**config.mk**
```make
export PLATFORM = asap7
export DESIGN_NAME = mips_cpu_instr_encoder
export DESIGN_NICKNAME = d
export VERILOG_FILES = /design/src/rtl/mips_cpu_instr_encoder_pkg.sv /design/src/rtl/mips_cpu_instr_encoder_pack.sv /design/src/rtl/mips_cpu_instr_encoder.sv
export SDC_FILE = /design/constraint.sdc
export NUM_CORES = 1
export LEC_CHECK = 0
export BUFFER_PORTS_ARGS = -buffer_cell BUFx4_ASAP7_75t_R
export CORE_MARGIN = 1
export CORE_UTILIZATION = 50
export CORNER = BC
export CTS_CLUSTER_DIAMETER = 8
export DETAILED_ROUTE_END_ITERATION = 10
export GPL_ROUTABILITY_DRIVEN = 0
export PLACE_DENSITY = 0.78
export SLEW_MARGIN = 20
export SYNTH_ARGS = -nofsm -noshare
export SYNTH_HDL_FRONTEND = slang
export SYNTH_SLANG_ARGS = --single-unit
export TNS_END_PERCENT = 1
```
**constraint.sdc**
```tcl
# times in ps, capacitances in fF
create_clock -name clk -period 374 [get_ports clk]
set_clock_uncertainty 15 [all_clocks]
set_input_delay 74.8 -clock clk [delete_from_list [all_inputs] [get_ports clk]]
set_output_delay 74.8 -clock clk [all_outputs]
set_load 2 [all_outputs]
```
**src/rtl/mips_cpu_instr_encoder_pkg.sv**
```systemverilog
// Shared MIPS I encodings: opcodes, SPECIAL functs, REGIMM rt codes,
// the symbolic mnemonic IDs and the encoder FSM states.
package mips_cpu_instr_encoder_pkg;

  typedef enum logic [5:0] {
    OP_SPECIAL = 6'h00, OP_REGIMM = 6'h01, OP_J     = 6'h02, OP_JAL   = 6'h03,
    OP_BEQ     = 6'h04, OP_BNE    = 6'h05, OP_BLEZ  = 6'h06, OP_BGTZ  = 6'h07,
    OP_ADDI    = 6'h08, OP_ADDIU  = 6'h09, OP_SLTI  = 6'h0A, OP_SLTIU = 6'h0B,
    OP_ANDI    = 6'h0C, OP_ORI    = 6'h0D, OP_XORI  = 6'h0E, OP_LUI   = 6'h0F,
    OP_LB      = 6'h20, OP_LH     = 6'h21, OP_LWL   = 6'h22, OP_LW    = 6'h23,
    OP_LBU     = 6'h24, OP_LHU    = 6'h25, OP_LWR   = 6'h26, OP_SB    = 6'h28,
    OP_SH      = 6'h29, OP_SW     = 6'h2B
  } op_t;

  typedef enum logic [5:0] {
    F_SLL  = 6'h00, F_SRL   = 6'h02, F_SRA  = 6'h03, F_SLLV  = 6'h04,
    F_SRLV = 6'h06, F_SRAV  = 6'h07, F_JR   = 6'h08, F_JALR  = 6'h09,
    F_MFHI = 6'h10, F_MTHI  = 6'h11, F_MFLO = 6'h12, F_MTLO  = 6'h13,
    F_MULT = 6'h18, F_MULTU = 6'h19, F_DIV  = 6'h1A, F_DIVU  = 6'h1B,
    F_ADD  = 6'h20, F_ADDU  = 6'h21, F_SUB  = 6'h22, F_SUBU  = 6'h23,
    F_AND  = 6'h24, F_OR    = 6'h25, F_XOR  = 6'h26, F_NOR   = 6'h27,
    F_SLT  = 6'h2A, F_SLTU  = 6'h2B
  } funct_t;

  typedef enum logic [4:0] {
    RT_BLTZ = 5'h00, RT_BGEZ = 5'h01, RT_BLTZAL = 5'h10, RT_BGEZAL = 5'h11
  } regimm_rt_t;

  // Code 0 and codes above M_SW are deliberately left unassigned (unsupported).
  typedef enum logic [5:0] {
    M_NONE = 6'd0,
    M_SLL, M_SRL, M_SRA, M_SLLV, M_SRLV, M_SRAV, M_JR, M_JALR,
    M_MFHI, M_MTHI, M_MFLO, M_MTLO, M_MULT, M_MULTU, M_DIV, M_DIVU,
    M_ADD, M_ADDU, M_SUB, M_SUBU, M_AND, M_OR, M_XOR, M_NOR, M_SLT, M_SLTU,
    M_BLTZ, M_BGEZ, M_BLTZAL, M_BGEZAL,
    M_J, M_JAL,
    M_BEQ, M_BNE, M_BLEZ, M_BGTZ,
    M_ADDI, M_ADDIU, M_SLTI, M_SLTIU, M_ANDI, M_ORI, M_XORI, M_LUI,
    M_LB, M_LH, M_LWL, M_LW, M_LBU, M_LHU, M_LWR, M_SB, M_SH, M_SW
  } mnem_t;

  typedef enum logic [1:0] {
    S_IDLE  = 2'd0,
    S_WRITE = 2'd1,
    S_FULL  = 2'd2
  } state_t;

  function automatic logic [31:0] r_word(input logic [4:0] rs, input logic [4:0] rt,
                                         input logic [4:0] rd, input logic [4:0] sh,
                                         input funct_t f);
    return {OP_SPECIAL, rs, rt, rd, sh, f};
  endfunction

  function automatic logic [31:0] i_word(input op_t op, input logic [4:0] rs,
                                         input logic [4:0] rt, input logic [15:0] imm);
    return {op, rs, rt, imm};
  endfunction

  function automatic logic [31:0] j_word(input op_t op, input logic [25:0] target);
    return {op, target};
  endfunction

endpackage

```
**src/rtl/mips_cpu_instr_encoder_pack.sv**
```systemverilog
// Combinational packer: mnemonic + fields -> {valid, 32-bit MIPS I word}.
// Fields a given format does not use are forced to zero here.
module mips_instr_pack
  import mips_cpu_instr_encoder_pkg::*;
(
  input  logic [5:0]  mnem,
  input  logic [4:0]  rs,
  input  logic [4:0]  rt,
  input  logic [4:0]  rd,
  input  logic [4:0]  shamt,
  input  logic [25:0] imm,
  output logic        valid,
  output logic [31:0] word
);

  logic [15:0] imm16;
  logic [4:0]  jalr_rd;

  assign imm16   = imm[15:0];
  // JALR with no explicit link register links through $ra.
  assign jalr_rd = (rd == 5'd0) ? 5'd31 : rd;

  // Select the instruction format and forced-zero fields for each mnemonic.
  always_comb begin
    valid = 1'b1;
    word  = 32'd0;
    case (mnem)
      M_SLL:    word = r_word(5'd0, rt, rd, shamt, F_SLL);
      M_SRL:    word = r_word(5'd0, rt, rd, shamt, F_SRL);
      M_SRA:    word = r_word(5'd0, rt, rd, shamt, F_SRA);
      M_SLLV:   word = r_word(rs, rt, rd, 5'd0, F_SLLV);
      M_SRLV:   word = r_word(rs, rt, rd, 5'd0, F_SRLV);
      M_SRAV:   word = r_word(rs, rt, rd, 5'd0, F_SRAV);
      M_JR:     word = r_word(rs, 5'd0, 5'd0, 5'd0, F_JR);
      M_JALR:   word = r_word(rs, 5'd0, jalr_rd, 5'd0, F_JALR);
      M_MFHI:   word = r_word(5'd0, 5'd0, rd, 5'd0, F_MFHI);
      M_MFLO:   word = r_word(5'd0, 5'd0, rd, 5'd0, F_MFLO);
      M_MTHI:   word = r_word(rs, 5'd0, 5'd0, 5'd0, F_MTHI);
      M_MTLO:   word = r_word(rs, 5'd0, 5'd0, 5'd0, F_MTLO);
      M_MULT:   word = r_word(rs, rt, 5'd0, 5'd0, F_MULT);
      M_MULTU:  word = r_word(rs, rt, 5'd0, 5'd0, F_MULTU);
      M_DIV:    word = r_word(rs, rt, 5'd0, 5'd0, F_DIV);
      M_DIVU:   word = r_word(rs, rt, 5'd0, 5'd0, F_DIVU);
      M_ADD:    word = r_word(rs, rt, rd, 5'd0, F_ADD);
      M_ADDU:   word = r_word(rs, rt, rd, 5'd0, F_ADDU);
      M_SUB:    word = r_word(rs, rt, rd, 5'd0, F_SUB);
      M_SUBU:   word = r_word(rs, rt, rd, 5'd0, F_SUBU);
      M_AND:    word = r_word(rs, rt, rd, 5'd0, F_AND);
      M_OR:     word = r_word(rs, rt, rd, 5'd0, F_OR);
      M_XOR:    word = r_word(rs, rt, rd, 5'd0, F_XOR);
      M_NOR:    word = r_word(rs, rt, rd, 5'd0, F_NOR);
      M_SLT:    word = r_word(rs, rt, rd, 5'd0, F_SLT);
      M_SLTU:   word = r_word(rs, rt, rd, 5'd0, F_SLTU);
      M_BLTZ:   word = i_word(OP_REGIMM, rs, RT_BLTZ, imm16);
      M_BGEZ:   word = i_word(OP_REGIMM, rs, RT_BGEZ, imm16);
      M_BLTZAL: word = i_word(OP_REGIMM, rs, RT_BLTZAL, imm16);
      M_BGEZAL: word = i_word(OP_REGIMM, rs, RT_BGEZAL, imm16);
      M_J:      word = j_word(OP_J, imm);
      M_JAL:    word = j_word(OP_JAL, imm);
      M_BEQ:    word = i_word(OP_BEQ, rs, rt, imm16);
      M_BNE:    word = i_word(OP_BNE, rs, rt, imm16);
      M_BLEZ:   word = i_word(OP_BLEZ, rs, 5'd0, imm16);
      M_BGTZ:   word = i_word(OP_BGTZ, rs, 5'd0, imm16);
      M_ADDI:   word = i_word(OP_ADDI, rs, rt, imm16);
      M_ADDIU:  word = i_word(OP_ADDIU, rs, rt, imm16);
      M_SLTI:   word = i_word(OP_SLTI, rs, rt, imm16);
      M_SLTIU:  word = i_word(OP_SLTIU, rs, rt, imm16);
      M_ANDI:   word = i_word(OP_ANDI, rs, rt, imm16);
      M_ORI:    word = i_word(OP_ORI, rs, rt, imm16);
      M_XORI:   word = i_word(OP_XORI, rs, rt, imm16);
      M_LUI:    word = i_word(OP_LUI, 5'd0, rt, imm16);
      M_LB:     word = i_word(OP_LB, rs, rt, imm16);
      M_LH:     word = i_word(OP_LH, rs, rt, imm16);
      M_LWL:    word = i_word(OP_LWL, rs, rt, imm16);
      M_LW:     word = i_word(OP_LW, rs, rt, imm16);
      M_LBU:    word = i_word(OP_LBU, rs, rt, imm16);
      M_LHU:    word = i_word(OP_LHU, rs, rt, imm16);
      M_LWR:    word = i_word(OP_LWR, rs, rt, imm16);
      M_SB:     word = i_word(OP_SB, rs, rt, imm16);
      M_SH:     word = i_word(OP_SH, rs, rt, imm16);
      M_SW:     word = i_word(OP_SW, rs, rt, imm16);
      default:  valid = 1'b0;
    endcase
  end

endmodule

```
**src/rtl/mips_cpu_instr_encoder.sv**
```systemverilog
// Instruction encoder / program loader: accepts symbolic instructions,
// packs them and writes them to consecutive words starting at BASE_ADDR.
module mips_cpu_instr_encoder
  import mips_cpu_instr_encoder_pkg::*;
#(
  parameter logic [31:0] BASE_ADDR   = 32'hBFC00000,
  parameter int          DEPTH_WORDS = 1024
) (
  input  logic        clk,
  input  logic        reset,
  input  logic        req_valid,
  output logic        req_ready,
  input  logic [5:0]  req_mnem,
  input  logic [4:0]  req_rs,
  input  logic [4:0]  req_rt,
  input  logic [4:0]  req_rd,
  input  logic [4:0]  req_shamt,
  input  logic [25:0] req_imm,
  output logic [31:0] mem_address,
  output logic        mem_write,
  output logic [31:0] mem_writedata,
  output logic [3:0]  mem_byteenable,
  input  logic        mem_waitrequest,
  output logic [15:0] count,
  output logic        full,
  output logic        error
);

  localparam logic [15:0] DEPTH_W = 16'(DEPTH_WORDS);

  state_t      state;
  state_t      state_nxt;
  logic        pack_valid;
  logic [31:0] pack_word;
  logic        accept;
  logic        done;
  logic [15:0] count_inc;

  mips_instr_pack u_pack (
    .mnem  (req_mnem),
    .rs    (req_rs),
    .rt    (req_rt),
    .rd    (req_rd),
    .shamt (req_shamt),
    .imm   (req_imm),
    .valid (pack_valid),
    .word  (pack_word)
  );

  assign accept    = req_valid && req_ready;
  assign done      = (state == S_WRITE) && !mem_waitrequest;
  assign count_inc = count + 16'd1;

  // State register; reset abandons any write in flight.
  always_ff @(posedge clk or posedge reset) begin
    if (reset) state <= S_IDLE;
    else       state <= state_nxt;
  end

  // Next state: accept supported requests, finish writes, stop when full.
  always_comb begin
    state_nxt = state;
    case (state)
      S_IDLE:  if (accept && pack_valid) state_nxt = S_WRITE;
      S_WRITE: if (!mem_waitrequest) state_nxt = (count_inc == DEPTH_W) ? S_FULL : S_IDLE;
      S_FULL:  state_nxt = S_FULL;
      default: state_nxt = S_IDLE;
    endcase
  end

  // Outputs decoded from registered state only, never from req_valid.
  always_comb begin
    req_ready      = (state == S_IDLE) && !full;
    mem_write      = (state == S_WRITE);
    mem_byteenable = (state == S_WRITE) ? 4'b1111 : 4'b0000;
  end

  // Bus word/address capture, word counter and sticky error flag.
  always_ff @(posedge clk or posedge reset) begin
    if (reset) begin
      mem_address   <= BASE_ADDR;
      mem_writedata <= 32'd0;
      count         <= 16'd0;
      full          <= 1'b0;
      error         <= 1'b0;
    end else begin
      if (accept && pack_valid) begin
        mem_address   <= BASE_ADDR + {14'd0, count, 2'b00};
        mem_writedata <= pack_word;
      end
      if (accept && !pack_valid) error <= 1'b1;
      if (done) begin
        count <= count_inc;
        full  <= (count_inc == DEPTH_W);
      end
    end
  end

endmodule
```
# After elaboration in Yosys (flattened, before gate mapping)
# Index checks and enable logic that the tools add are counted.
# Widths: inputs -> output; s select.
# classes
addsub,2
eq_ne,59
muxes,8
reduce_logical,12
# op_table
op,n
$pmux 32 s54,1
$eq 6x6->1 const B,23
$eq 6x5->1 const B,16
$reduce_or 54->1,1
$eq 6x4->1 const B,8
$add 32x18->32 const A,1
$eq 6x3->1 const B,4
$add 16x1->16 const B,1
$eq 16x11->1 const B,1
$eq 6x2->1 const B,2
$eq 6x1->1 const B,1
$mux 2,3
$pmux 2 s3,1
$logic_and 1x1->1,5
$logic_not 5->1,1
$mux 5,1
$mux 4,1
$ne 2x2->1 const B,2
$logic_not 1->1,3
$eq 2x1->1 const B,1
$eq 2x2->1 const B,1
$logic_not 2->1,1
$reduce_and 2->1,1
$mux 1,1
# word_totals
ff_bits,84
inputBits,56
out_inout_bits,88

# Depth between registers and ports, before layout
# Gate-level depths: netlist (run 1).
# logic_depth
depth_word,6
mapped_depth,8
depth_no_buf,5

# Hierarchy
# A second synthesis (run 1) with hierarchy kept.
# unflattened
hier_cells,489
hier_area_um2,64.371
# modules_own_cells
module,instances,cells_each,area_each_um2
mips_cpu_instr_encoder,1,324,46.787
mips_instr_pack,1,165,17.583

# Worst setup path before layout (run 1)
# No wires, ideal clock.
# synth_timing
path_type,input -> register
from,in req_mnem[2]
to,reg mem_writedata[3]
setup_ps,14.9
t_arrival_ps,210.3
required_time_ps,344.1
slack_ps,133.8
stages,8
path_cell_list,BUFx6f -> AO31x2 -> AO32x1 -> BUFx6f -> NOR2x2 -> BUFx2 -> AND3x1 -> AO221x1
# synth_via
elab_chain_cells,4
# synth_lines
item,line_no,rtl
start: declaration,mips_cpu_instr_encoder.sv:13,"input logic [5:0] req_mnem,"
$eq 6x1->1 (tied with other cells),mips_cpu_instr_encoder_pack.sv:27,case (mnem)
$reduce_or 54->1 (no source line),--,
$mux 1,mips_cpu_instr_encoder_pack.sv:27,
$logic_and 1x1->1,mips_cpu_instr_encoder.sv:87,if (accept && pack_valid) begin
end signal: assignment,mips_cpu_instr_encoder.sv:89,mem_writedata <= pack_word;
end: declaration,mips_cpu_instr_encoder.sv:21,"output logic [31:0] mem_writedata,"
# Parallel ways exist; a longest one is shown, timed or not.
# A chain may end at the register's enable or synchronous reset.

# Worst setup path after layout (run 1)
# layout_timing
from,in req_mnem[3]
to,reg mem_writedata[8]
# The elaborated chain is that of the path after synthesis.

==> out/qor.yml, run 1 <==
status:
  status: "completed"
route:
  routed_wl_um: 1380
  m2_length_um: 450
  ant_nets: 0
  wire_per_inst_um: 1.91
  vias_per_cell: 6.82
  wl_m4_um: 129
  wl_m3_um: 708
  dr.first_iter.drc_count: 188
  dr.pass1.iters: 4
  drc: 0
  vias: 4945
power:
  power_frac_seq_pct: 35.0
  leakagePower_nw: 40.5
  p_sw_share_pct: 34.7
  pwr-share-clk_pct: 13.8
  vdd_drop_max_mv: 11.3
  combPwrFrac_pct: 51.2
  intPower_uw: 952
  switchingPower_uw: 506
  power-per-cell-area_mw_per_mm2: 18500
clock_network:
  insertion_delay_ps: 47
  cts_setup_buffers: 0
  cts-htree-levels: 3
  cts_resized: 0
  clk_pin_slew_worst_paths_ps: 18
  cts_buffer_depth: 2
  cts_buffers: 9
  ctsHoldBuffers: 0
  clkSinkCount: 67
  clock_tree.root_cell: "BUFx4"
  cts_tree: "built"
synth:
  synth.area.top_cells: "DFFASRHQNx1 (40%), OA21x2 (6.2%), INVx1 (5.6%)"
  synthDistinctLibCells: 42
  synth_top_cell_area_share_pct: 40.5
  synth_area_um2: 62.8
  synthArstFlopShare_pct: 100
  synth_compound_area_share_pct: 23.9
  yosys.area.top_type: "DFFASRHQNx1"
  yosys.area_share.xor_xnor_pct: 4.14
  syn_area_per_cell_um2: 0.133
  synthSimpleGateAreaFrac_pct: 18.3
  synth_comb_area_leader: "compound AO/OA/AOI/OAI gates"
  yosys_warnings: 1
  synth_ff_type: "DFFASRHQNx1"
  yosysSeqAreaShare_pct: 40.5
  yosys_register_bits: 67
  synth-adder-area-share_pct: 0
  syn-instance-count: 471
timing:
  rsz0062_at_grt: "no"
  finalSetupViolations: 0
  worst_slack_ps: 103
  fin_tns_setup_ps: 0
  fin_crit_sh_pct: 72.6
  hold_viol: 0
  fmax_ghz: 3.68
  slew_violations: 0
  timing_worst_slew_pin_value_ps: 237
  period_minus_slack_ps: 271
  slew_headroom_pct: 25.8
cells_and_area:
  fin_nets: 694
  stdcell_area_um2: 78.8
  antennaDiodeCount: 0
  fillers: 676
  area_growth_pct: 25.7
  layout-drive-gt1-share_pct: 37.3
floorplan:
  die_area_um2: 174
  die_y_um: 13.2
  start_util_pct: 51.0
  die_w_um: 13.2
  num_rows: 41
  core_area_um2: 123
  io_pins: 144
global_route:
  gr-usage-m3_pct: 19.2
  use_m2_pct: 19.9
  grt_pass1_wl_um: 2180
  grt_max_degree: 68
  grt_overflow: 0
  grt_pass1_vias: 4631
  grt_use_m4_pct: 2.73
  gr-usage-all-layers_pct: 9.49
  gr-max-usage-layer: "M2"
hold_path:
  min-delay-start: "mem_writedata[15]"
  min_path_cells: 1
  hold_path_class: "flop to flop"
  holdPathEnd: "mem_writedata[15]"
setup_path:
  startpoint_type: "input port"
  cp_top_family: "compound AO/OA/AOI/OAI gates"
  crit_arrival_ps: 289
  crit_path_cell_trace: "BUFx4 -> INVx1 -> AND4x1 -> AOI211x1 -> AO221x1 -> OA21x2"
  cp_slowest_stage_delay_ps: 64
  ff2ff_path_depth: 5
  ff2ff_setup_slack_ps: 121
  endpoint_kind: "flop"
  critPathMaxFanout: 24
  cp_slowest_cell: "AOI211x1"
  timing.rr.start: "state[1]"
  path_class: "input port to flop"
  path_buf_inv: 2
  worstReg2RegEnd: "count[12]"
  cp_data_required_time_ps: 392
placement:
  placed_cell_area_um2: 77.1
  dp_hpwl_um: 1020
  pre_cts_ws_ps: 60.1
  portBuffers: 126
job:
  cap_violations: 0
## power by group through the flow
stage	logic (mW)	registers (mW)	clock network [mW]
2_1_floorplan	0.494	0.510	0
3_3_place_gp	0.744	0.515	0
3_5_place_dp	0.750	0.518	0
4_1_cts	0.752	0.510	0.203
5_1_grt	0.780	0.516	0.210
6_report	0.747	0.510	0.201
## synth_stat cells (2+ instances only)
cell         count
AOI21x1          7
AO22x1           4
BUFx6f           6
NOR2x1           8
XNOR2x1          2
AO31x2           2
AND3x1          16
OAI21x1          8
OA211x2          5
AO21x1          28
AO32x1           7
OR4x1           11
AND4x1           7
OA22x2           2
BUFx2           41
AND5x1           3
OR3x1           27
OA21x2          38
XNOR2x2         12
XOR2x2           2
DFFASRHQNx1     67
AND2x2          21
AO221x1         18
AOI22x1          6
INVx1           80
OR2x2            7
BUFx3            5
NAND2x1         17
## routing by layer
layer / vias to the layer above / part of all wire, %
M7: - / 0
M6: 0 / 0
M5: 0 / 6.8
M4: 117 / 9.3
M3: 362 / 51
M2: 2643 / 33
M1: 1823 / -
## registers in the layout (all words and copies together), names as in the netlist
register,flops
mem_writedata,31
count,16
mem_address,16
state,2
error,1
full,1
## how the worst max path moves through the flow
| stage | startpoint | to | slack, ps | depth (start not counted) |
|---|---|---|---|---|
| floorplan | req_mnem[2] | mem_writedata[3] | 134 | 8 |
| global placement | req_mnem[3] | mem_writedata[4] | 64 | 6 |
| detailed placement | req_mnem[3] | mem_writedata[8] | 60 | 6 |
| CTS | req_mnem[3] | mem_writedata[8] | 109 | 6 |
| global route | req_mnem[3] | mem_writedata[8] | 99 | 6 |
| finish | req_mnem[3] | mem_writedata[8] | 103 | 6 |
## cell type report
| type | instances | area (um^2) | area share [%] |
|---|---|---|---|
| flip-flops and latches | 67 | 25.4 | 32.2 |
| well taps | 82 | 2.39 | 3.03 |
| repair buffers | 128 | 13.0 | 16.5 |
| inverters | 80 | 3.51 | 4.46 |
| clock buffers | 11 | 1.33 | 1.68 |
| multi-input cells | 268 | 29.1 | 36.9 |
| clock inverters | 5 | 0.423 | 0.536 |
| tie cells | 84 | 3.67 | 4.66 |
## through the flow
stage          hold slack, ps  std cells  power [mW]  util [%]
2_1_floorplan            22.1        553        1.00         -
3_3_place_gp             23.3        709        1.26      62.6
3_5_place_dp             23.4        709        1.27      62.6
4_1_cts                  23.5        725        1.47      64.0
5_1_grt                  24.5        725        1.51      64.0
6_report                 23.6        725        1.46      64.0
## cells in the final DEF (no fill, tap or decap), types with 2 or more instances in the layout
cell         netlist  final
BUFx4              0    135
INVx3              0      2
OAI21x1            8      8
TIEHIx1            1     76
AND4x1             7      7
OA211x2            5      5
OA22x2             2      2
AND5x1             3      3
AND2x2            21     21
AOI22x1            6      6
DFFASRHQNx1       67     67
AO22x1             4      4
AO32x1             7      7
AO221x1           18     18
OR2x2              7      7
AO21x1            28     28
OA21x2            38     38
TIELOx1            1      8
XNOR2x1            2      2
AO31x2             2      2
XOR2x2             2      2
XNOR2x2           12     12
NOR2x1             8      8
INVx1             80     79
OR4x1             11     11
BUFx3              5      2
OR3x1             27     27
INVx4              0      2
NAND2x1           17     17
AOI21x1            7      7
AND3x1            16     16
## kinds of logic (layout without fill, tap and decap cells)
group,Yosys count,after routing
compound gates,129,129
simple gates,123,123
buf+inv,134,224
flops,67,67
other cells,2,84
xor+xnor,16,16
Note: power is estimated with default switching activity, not from simulation.
==> run 2, diff against run 1 <==
- ABC_AREA: default -> 1
- PLACE_DENSITY: 0.78 -> 0.79
- clock period: 374 -> 229 ps (I/O delays scaled with it)
==> run 2 against run 1 <==
Flip-flop and latch count is the same. Worst setup slack lost 99 ps. Critical path depth grew 6. Total power shrank 38%. Utilization grew 8.1 points. Global-route usage grew 0.42 points. First-iteration DRC count shrank 47%. Via count grew 16%. Synthesized cell count grew 19%. Clock power grew 76%. Hold slack lost 22 ps. Count of clock-buffer cells in the layout grew 1. Critical endpoint is now state[1].
==> out/qor.yml, run 2 <==
synth:
  synthDistinctLibCells: 38  # -9.5%
  yosysMostFrequentCell: "INVx1"
  synthArstFlopShare_pct: 100  # unchanged
  yosysSeqAreaShare_pct: 34.0  # -6.5 points
  syn_area_per_cell_um2: 0.133  # about the same
  synth_area_um2: 74.8  # +19%
  yosys_register_bits: 67  # unchanged
  yosys_warnings: 1  # unchanged
  syn-instance-count: 561  # +19%
  synthTopCellsByCount: "INVx1 (89), DFFASRHQNx1 (67), NAND2x1 (60), OAI21x1 (60), NOR2x1 (52)"
  synth_ff_type: "DFFASRHQNx1"
  yosys.area.top_type: "DFFASRHQNx1"
  synth.area.top_cells: "DFFASRHQNx1 (34%), NAND2x2 (9.8%), OAI21x1 (9.4%)"
  synth_top_cell_area_share_pct: 34.0  # -6.5 points
cells_and_area:
  fin_nets: 923  # +33%
  final_common_cell: "BUFx4"
  area_growth_pct: 39.4
  finalNonFillerCells: 960  # +32%
  multiInputGateArea_um2: 41.1  # +41%
  fillers: 742  # +9.8%
  final_util_pct: 72.2  # +8.1 points
  antennaDiodeCount: 0  # unchanged
  layout-drive-gt1-share_pct: 44.2  # +6.8 points
  largest_register_ffs: 31  # unchanged
  seqCellArea_um2: 25.4  # unchanged
  top_register: "mem_writedata"
  top_regs: "mem_writedata (31), count (16), mem_address (16)"
  layout.cells.most_common_list: "BUFx4 (130), BUFx3 (100), INVx1 (87), TIEHIx1 (76), DFFASRHQNx1 (67)"
global_route:
  gr-usage-m3_pct: 21.4  # +2.2 points
  gr-usage-all-layers_pct: 9.91  # +0.42 points
  grt_pass1_vias: 5544  # +20%
  grt_max_degree: 26  # -62%
  use_m2_pct: 20.4  # +0.57 points
  grt_pass1_wl_um: 2560  # +17%
  grt_overflow: 0  # unchanged
  grt_use_m4_pct: 2.47  # -0.27 points
  gr-max-usage-layer: "M3"
power:
  switchingPower_uw: 309  # -39%
  vdd_drop_max_mv: 2.71  # -76%
  finalPower_uw: 905  # -38%
  p_sw_share_pct: 34.2  # -0.52 points
  pwr-share-clk_pct: 39.0  # +25 points
  power_frac_seq_pct: 33.0  # -2.0 points
  intPower_uw: 596  # -37%
  power-per-cell-area_mw_per_mm2: 8690  # -53%
  combPwrFrac_pct: 28.1  # -23 points
  leakagePower_nw: 75.5  # +86%
setup_path:
  cp_data_required_time_ps: 246  # -146 ps
  cp_slowest_cell: "AOI21x1"
  crit_path_cell_trace: "BUFx6f -> NOR2x2 -> BUFx3 -> NAND2x2 -> NAND2x2 -> OAI21x1 -> NAND3x1 -> NOR2x1 -> AOI21x1 -> BUFx10 -> OAI21x1 -> NOR2x1"
  crit_arrival_ps: 242  # -47 ps
  ff2ff_path_depth: 9  # +4
  path_class: "input port to flop"
  cp_num_cells: 12  # +6
  path_buf_inv: 3  # +1
  cp_top_family: "simple AND/OR/NAND/NOR gates"
  startpoint_type: "input port"
  critPathMaxFanout: 7  # -71%
  cp_slowest_stage_delay_ps: 29  # -35 ps
  endpoint_kind: "flop"
clock_network:
  clk_pin_slew_worst_paths_ps: 18  # about the same
  cts_buffers: 9  # unchanged
  insertion_delay_ps: 47  # about the same
  cts_buffer_depth: 2  # unchanged
  clock_tree.root_cell: "BUFx4"
  cts-htree-levels: 3  # unchanged
  cts_tree: "built"
  clkSinkCount: 67  # unchanged
floorplan:
  die_area_um2: 202  # +16%
  die_y_um: 14.2  # +7.8%
  io_pins: 144  # unchanged
  start_util_pct: 51.8  # +0.83 points
  core_area_um2: 144  # +17%
  die_w_um: 14.2  # +7.8%
  num_rows: 44  # +7.3%
timing:
  period_minus_slack_ps: 225
  fin_crit_sh_pct: 98.4
  fmax_ghz: 4.44
  slew_headroom_pct: 71.4  # +46 points
  hold_viol: 0  # unchanged
  slew_violations: 0  # unchanged
  whs_ps: 1.63  # -22.0 ps
  timing_worst_slew_pin_value_ps: 91.6  # -146 ps
  finalSetupViolations: 0  # unchanged
route:
  wl_m4_um: 150  # +16%
  wl_m3_um: 846  # +19%
  vias_per_cell: 5.96  # -13%
  ant_nets: 0  # unchanged
  wire_per_inst_um: 1.69  # -11%
  dr.pass1.iters: 3  # -1
  routed_wl_um: 1620  # +17%
  m2_length_um: 534  # +19%
  drc: 0  # unchanged
  vias: 5722  # +16%
  dr.first_iter.drc_count: 100  # -47%
placement:
  portBuffers: 126  # unchanged
  dp_hpwl_um: 1370  # +34%
  dp.cells: 918  # +29%
job:
  cap_violations: 0  # unchanged
hold_path:
  min_path_cells: 3  # +2
  hold_path_class: "input port to flop"
status:
  status: "completed"
## run 2: cell count changes in the layout (fill, tap and decap cells not counted), sizes merged, moves of 12 or more
cell,previous run,this run
INV,85,103
AO221,18,1
AO21,28,12
NAND3,0,12
BUF,139,261
NOR2,9,64
OR3,27,1
OAI21,8,60
NAND2,18,110
OA21,38,4
XNOR2,14,1
AOI21,7,26
## run 2: final timing paths
check	to	start	slack (ps)
max	state[1]	req_mnem[1]	4
min	mem_writedata[17]	req_rt[1]	2
max reg2reg	state[1]	count[2]	9
min reg2reg	mem_address[14]	mem_address[14]	23
max in group asynchronous	mem_writedata[15]	reset	136
min in group asynchronous	mem_writedata[9]	reset	4
## run 2: cell type report
cell class	instances	area share [%]
tap	88	2.46
clock buffer	12	1.50
multi-input combinational	357	39.4
inverter	99	4.42
tie	84	3.53
sequential	67	24.4
clock inverter	4	0.336
timing repair buffer	249	23.9
## run 2: per-layer routing
layer | up-vias | part of all wire (%)
M1 | 2254 | -
M2 | 3043 | 33
M3 | 321 | 52
M4 | 102 | 9.2
M5 | 2 | 5.7
M6 | 0 | 0
M7 | - | 0
## run 2: cells by family after synthesis
| logic type | share of synthesized area [%] |
|---|---|
| AND/OR/NAND/NOR | 33.2 |
| other | 0.117 |
| XOR/XNOR | 2.79 |
| flip-flops | 34.0 |
| AO/OA/AOI/OAI | 18.5 |
| buffers and inverters | 11.4 |
## run 2: tightest hold or removal path: stages
cell and delay (ps):
BUFx4 16, AOI21x1 8, OAI21x1 7
## run 2: through the flow
stage | setup TNS (ps) | setup WS (ps) | cell area, um^2
after floorplan | -1792 | -40.7 | 78.3
after global placement | -1935 | -43.0 | 99.0
after detailed placement | -2163 | -49.5 | 99.0
after CTS | -0.0784 | -0.0784 | 101
after global routing | -25.5 | -3.37 | 104
final | 0 | 3.63 | 104
## run 2: power groups by stage
| stage | logic [mW] | clock network, mW | registers [mW] |
|---|---|---|---|
| 6_report | 0.254 | 0.353 | 0.298 |
| 2_1_floorplan | 0.155 | 0 | 0.309 |
| 3_5_place_dp | 0.237 | 0 | 0.307 |
| 4_1_cts | 0.238 | 0.356 | 0.298 |
| 5_1_grt | 0.264 | 0.370 | 0.298 |
| 3_3_place_gp | 0.234 | 0 | 0.307 |
## run 2: what timing repair did
item / in CTS / in global routing
hold endpoints to repair: 0 / 5
hold buffers: 0 / 5
cloned: 0 / 2
gates resized for setup: 4 / 22
endpoints found under the setup margin: 4 / 46
setup buffers: 0 / 19
pin swaps: 2 / 22
==> run 3, diff against run 2 <==
- PLACE_DENSITY: 0.79 -> 0.78
- SYNTH_HIERARCHICAL: default -> 1
- SYNTH_MINIMUM_KEEP_SIZE: default -> 0
==> run 3 against run 2 <==
Largest cell class unchanged. Die area grew 9.3%. Synthesized cell count grew 22%. The flow now finishes with violations (negative setup slack). Cell count grew 13%. Via count grew 15%. Largest power group is now sequential cells. Maximum frequency shrank 4.8%. Hold slack gained 2.6 ps. Combinational power grew 18%. Critical path type unchanged. Critical endpoint is now mem_writedata[8]. Flip-flop and latch count grew 1.
==> out/qor.yml, run 3 <==
status:
  status: "complete, but fails checks"
  violations: "negative setup slack"
power:
  leakagePower_nw: 84.1  # +11%
  vdd_drop_max_mv: 4.09  # +51%
  power-per-cell-area_mw_per_mm2: 8870  # +2.1%
route:
  vias: 6571  # +15%
  routed_wl_um: 1860  # +15%
  dr.first_iter.drc_count: 127  # +27%
  vias_per_cell: 6.07  # +1.8%
  wl_m4_um: 145  # -3.3%
  drc: 0  # unchanged
  ant_nets: 0  # unchanged
  wire_per_inst_um: 1.72  # +1.6%
  m2_length_um: 641  # +20%
  wl_m3_um: 967  # +14%
  dr.pass1.iters: 4  # +1
timing:
  slew_violations: 0  # unchanged
  rsz0062_at_grt: "yes"
  worst_slack_ps: -7.66  # -11.3 ps
  hold_viol: 0  # unchanged
  period_minus_slack_ps: 237  # +11.3 ps
  fin_tns_setup_ps: -119  # -119 ps
  whs_ps: 4.18  # +2.55 ps
  timing_worst_slew_pin_value_ps: 67.0  # -24.6 ps
  fmax_ghz: 4.23  # -4.8%
  fin_crit_sh_pct: 103  # +4.9 points
  slew_headroom_pct: 79.1  # +7.7 points
  finalSetupViolations: 23  # +23
setup_path:
  endpoint_kind: "flop"
  path_buf_inv: 3  # unchanged
  cp_slowest_cell: "AND3x4"
  crit_arrival_ps: 253  # +11 ps
  crit_path_cell_trace: "BUFx12f -> NAND2x2 -> NOR2x2 -> BUFx3 -> NAND2x2 -> NAND2x1 -> OR3x1 -> NOR3x1 -> NAND2x2 -> AND3x4 -> BUFx12f -> NOR2x1 -> AO21x1"
  critPathMaxFanout: 8  # +1
  cp_common_cell: "NAND2x2"
  cp_data_required_time_ps: 246  # about the same
  cp_top_family: "simple AND/OR/NAND/NOR gates"
  startpoint_type: "input port"
  path_class: "input port to flop"
  cp_slowest_stage_delay_ps: 32  # +4 ps
synth:
  synth_compound_area_share_pct: 20.5  # +2.0 points
  synth-adder-area-share_pct: 0  # unchanged
  syn-instance-count: 683  # +22%
  synth.area.top_cells: "DFFASRHQNx1 (31%), NOR2x1 (12%), NAND2x1 (9.4%)"
  synth_area_um2: 82.8  # +11%
  yosys.area.top_type: "DFFASRHQNx1"
  synthTopCellsByCount: "NOR2x1 (113), INVx1 (98), NAND2x1 (89)"
  yosysMostFrequentCell: "NOR2x1"
  synthDistinctLibCells: 36  # -5.3%
  yosys.area_share.xor_xnor_pct: 2.16  # -0.62 points
  yosysSeqAreaShare_pct: 31.1  # -2.9 points
  synth_top_cell_area_share_pct: 31.1  # -2.9 points
  yosys_warnings: 33  # +32
  yosys_register_bits: 68  # +1.5%
  synthSimpleGateAreaFrac_pct: 34.2  # +0.98 points
  syn_area_per_cell_um2: 0.121  # -9.0%
  synth_ff_type: "DFFASRHQNx1"
  synth_comb_area_leader: "simple AND/OR/NAND/NOR gates"
  synthArstFlopShare_pct: 100  # unchanged
cells_and_area:
  final_common_cell: "BUFx4"
  antennaDiodeCount: 0  # unchanged
  top_register: "mem_writedata"
  top_regs: "mem_writedata (32), count (16), mem_address (16)"
  final_util_pct: 70.3  # -1.9 points
  largest_register_ffs: 32  # +3.2%
  fin_nets: 1040  # +13%
  layout-drive-gt1-share_pct: 35.9  # -8.3 points
  area_growth_pct: 37.8
  layout.cells.most_common_list: "BUFx4 (131), NOR2x1 (108), BUFx3 (98), INVx1 (93), NAND2x1 (84)"
floorplan:
  num_rows: 47  # +6.8%
  io_pins: 144  # unchanged
  start_util_pct: 51.0  # -0.78 points
  die_area_um2: 221  # +9.3%
  core_area_um2: 162  # +13%
  die_y_um: 14.9  # +4.5%
  die_w_um: 14.9  # +4.5%
clock_network:
  cts_buffer_depth: 2  # unchanged
  cts_buffers: 9  # unchanged
  insertion_delay_ps: 46  # about the same
  clkSinkCount: 68  # +1.5%
  clock_tree.root_cell: "BUFx4"
  clk_pin_slew_worst_paths_ps: 16  # -2 ps
  cts_tree: "built"
  cts-htree-levels: 3  # unchanged
placement:
  dp_hpwl_um: 1420  # +3.7%
  portBuffers: 127  # +0.79%
job:
  cap_violations: 0  # unchanged
hold_path:
  hold_path_class: "input port to flop"
global_route:
  grt_max_degree: 28  # +7.7%
  grt_pass1_wl_um: 2790  # +9.1%
  grt_pass1_vias: 5977  # +7.8%
  grt_overflow: 0  # unchanged
  gr-usage-all-layers_pct: 9.57  # -0.34 points
-- run 3: cell families after synthesis --
kind of cell    after synthesis
simple gates                281
compound gates              162
buf+inv                     158
flops                        68
xor+xnor                     11
other cells                   3
-- run 3: cell type report --
class,instances,area (um^2)
tie,85,3.72
clock buffer,14,1.71
multi-input combinational,457,48.5
clock inverter,2,0.175
fill,868,48.2
inverter,110,5.16
sequential,68,25.8
timing repair buffer,253,26.4
tap,94,2.74
-- run 3: what timing repair did --
item	4_1_cts	5_1_grt
hold buffers	0	1
gates resized for setup	3	54
gates cloned	0	12
hold endpoints to repair	0	2
pin swaps	0	27
setup buffers	0	26
setup endpoints to repair	55	55
-- run 3: stage by stage --
stage	total power [mW]	worst slack [ps]	instances	cell area [um^2]
5_1_grt	1.04	-11.2	1083	114
3_3_place_gp	0.642	-66.0	1028	106
3_5_place_dp	0.643	-70.9	1028	106
4_1_cts	0.988	-15.2	1044	108
6_report	1.01	-7.66	1083	114
2_1_floorplan	0.572	-85.4	765	87.1
-- run 3: per-layer routing --
layer	GRT usage (%)	share of wire, %
M7	0	0
M6	0	0
M5	4.55	5.7
M4	1.60	7.8
M3	20.1	52
M2	20.3	34
-- run 3: final timing paths --
path,start,to,slack [ps],cells past startpoint
worst max-delay path,req_mnem[0],mem_writedata[8],-8,13
worst min-delay path,mem_waitrequest,state[0],4,2
worst max register to register,count[5],state[1],14,9
worst min register to register,error,error,26,1
max in group asynchronous,reset,mem_writedata[29],131,4
min in group asynchronous,reset,mem_address[15],11,3
-- run 3: power breakdown --
group	leakage (nW)	internal [mW]	switching [mW]
Combinational	74.0	0.130	0.169
Sequential	8.59	0.363	0
Clock	1.51	0.188	0.163
Total	84.1	0.681	0.332
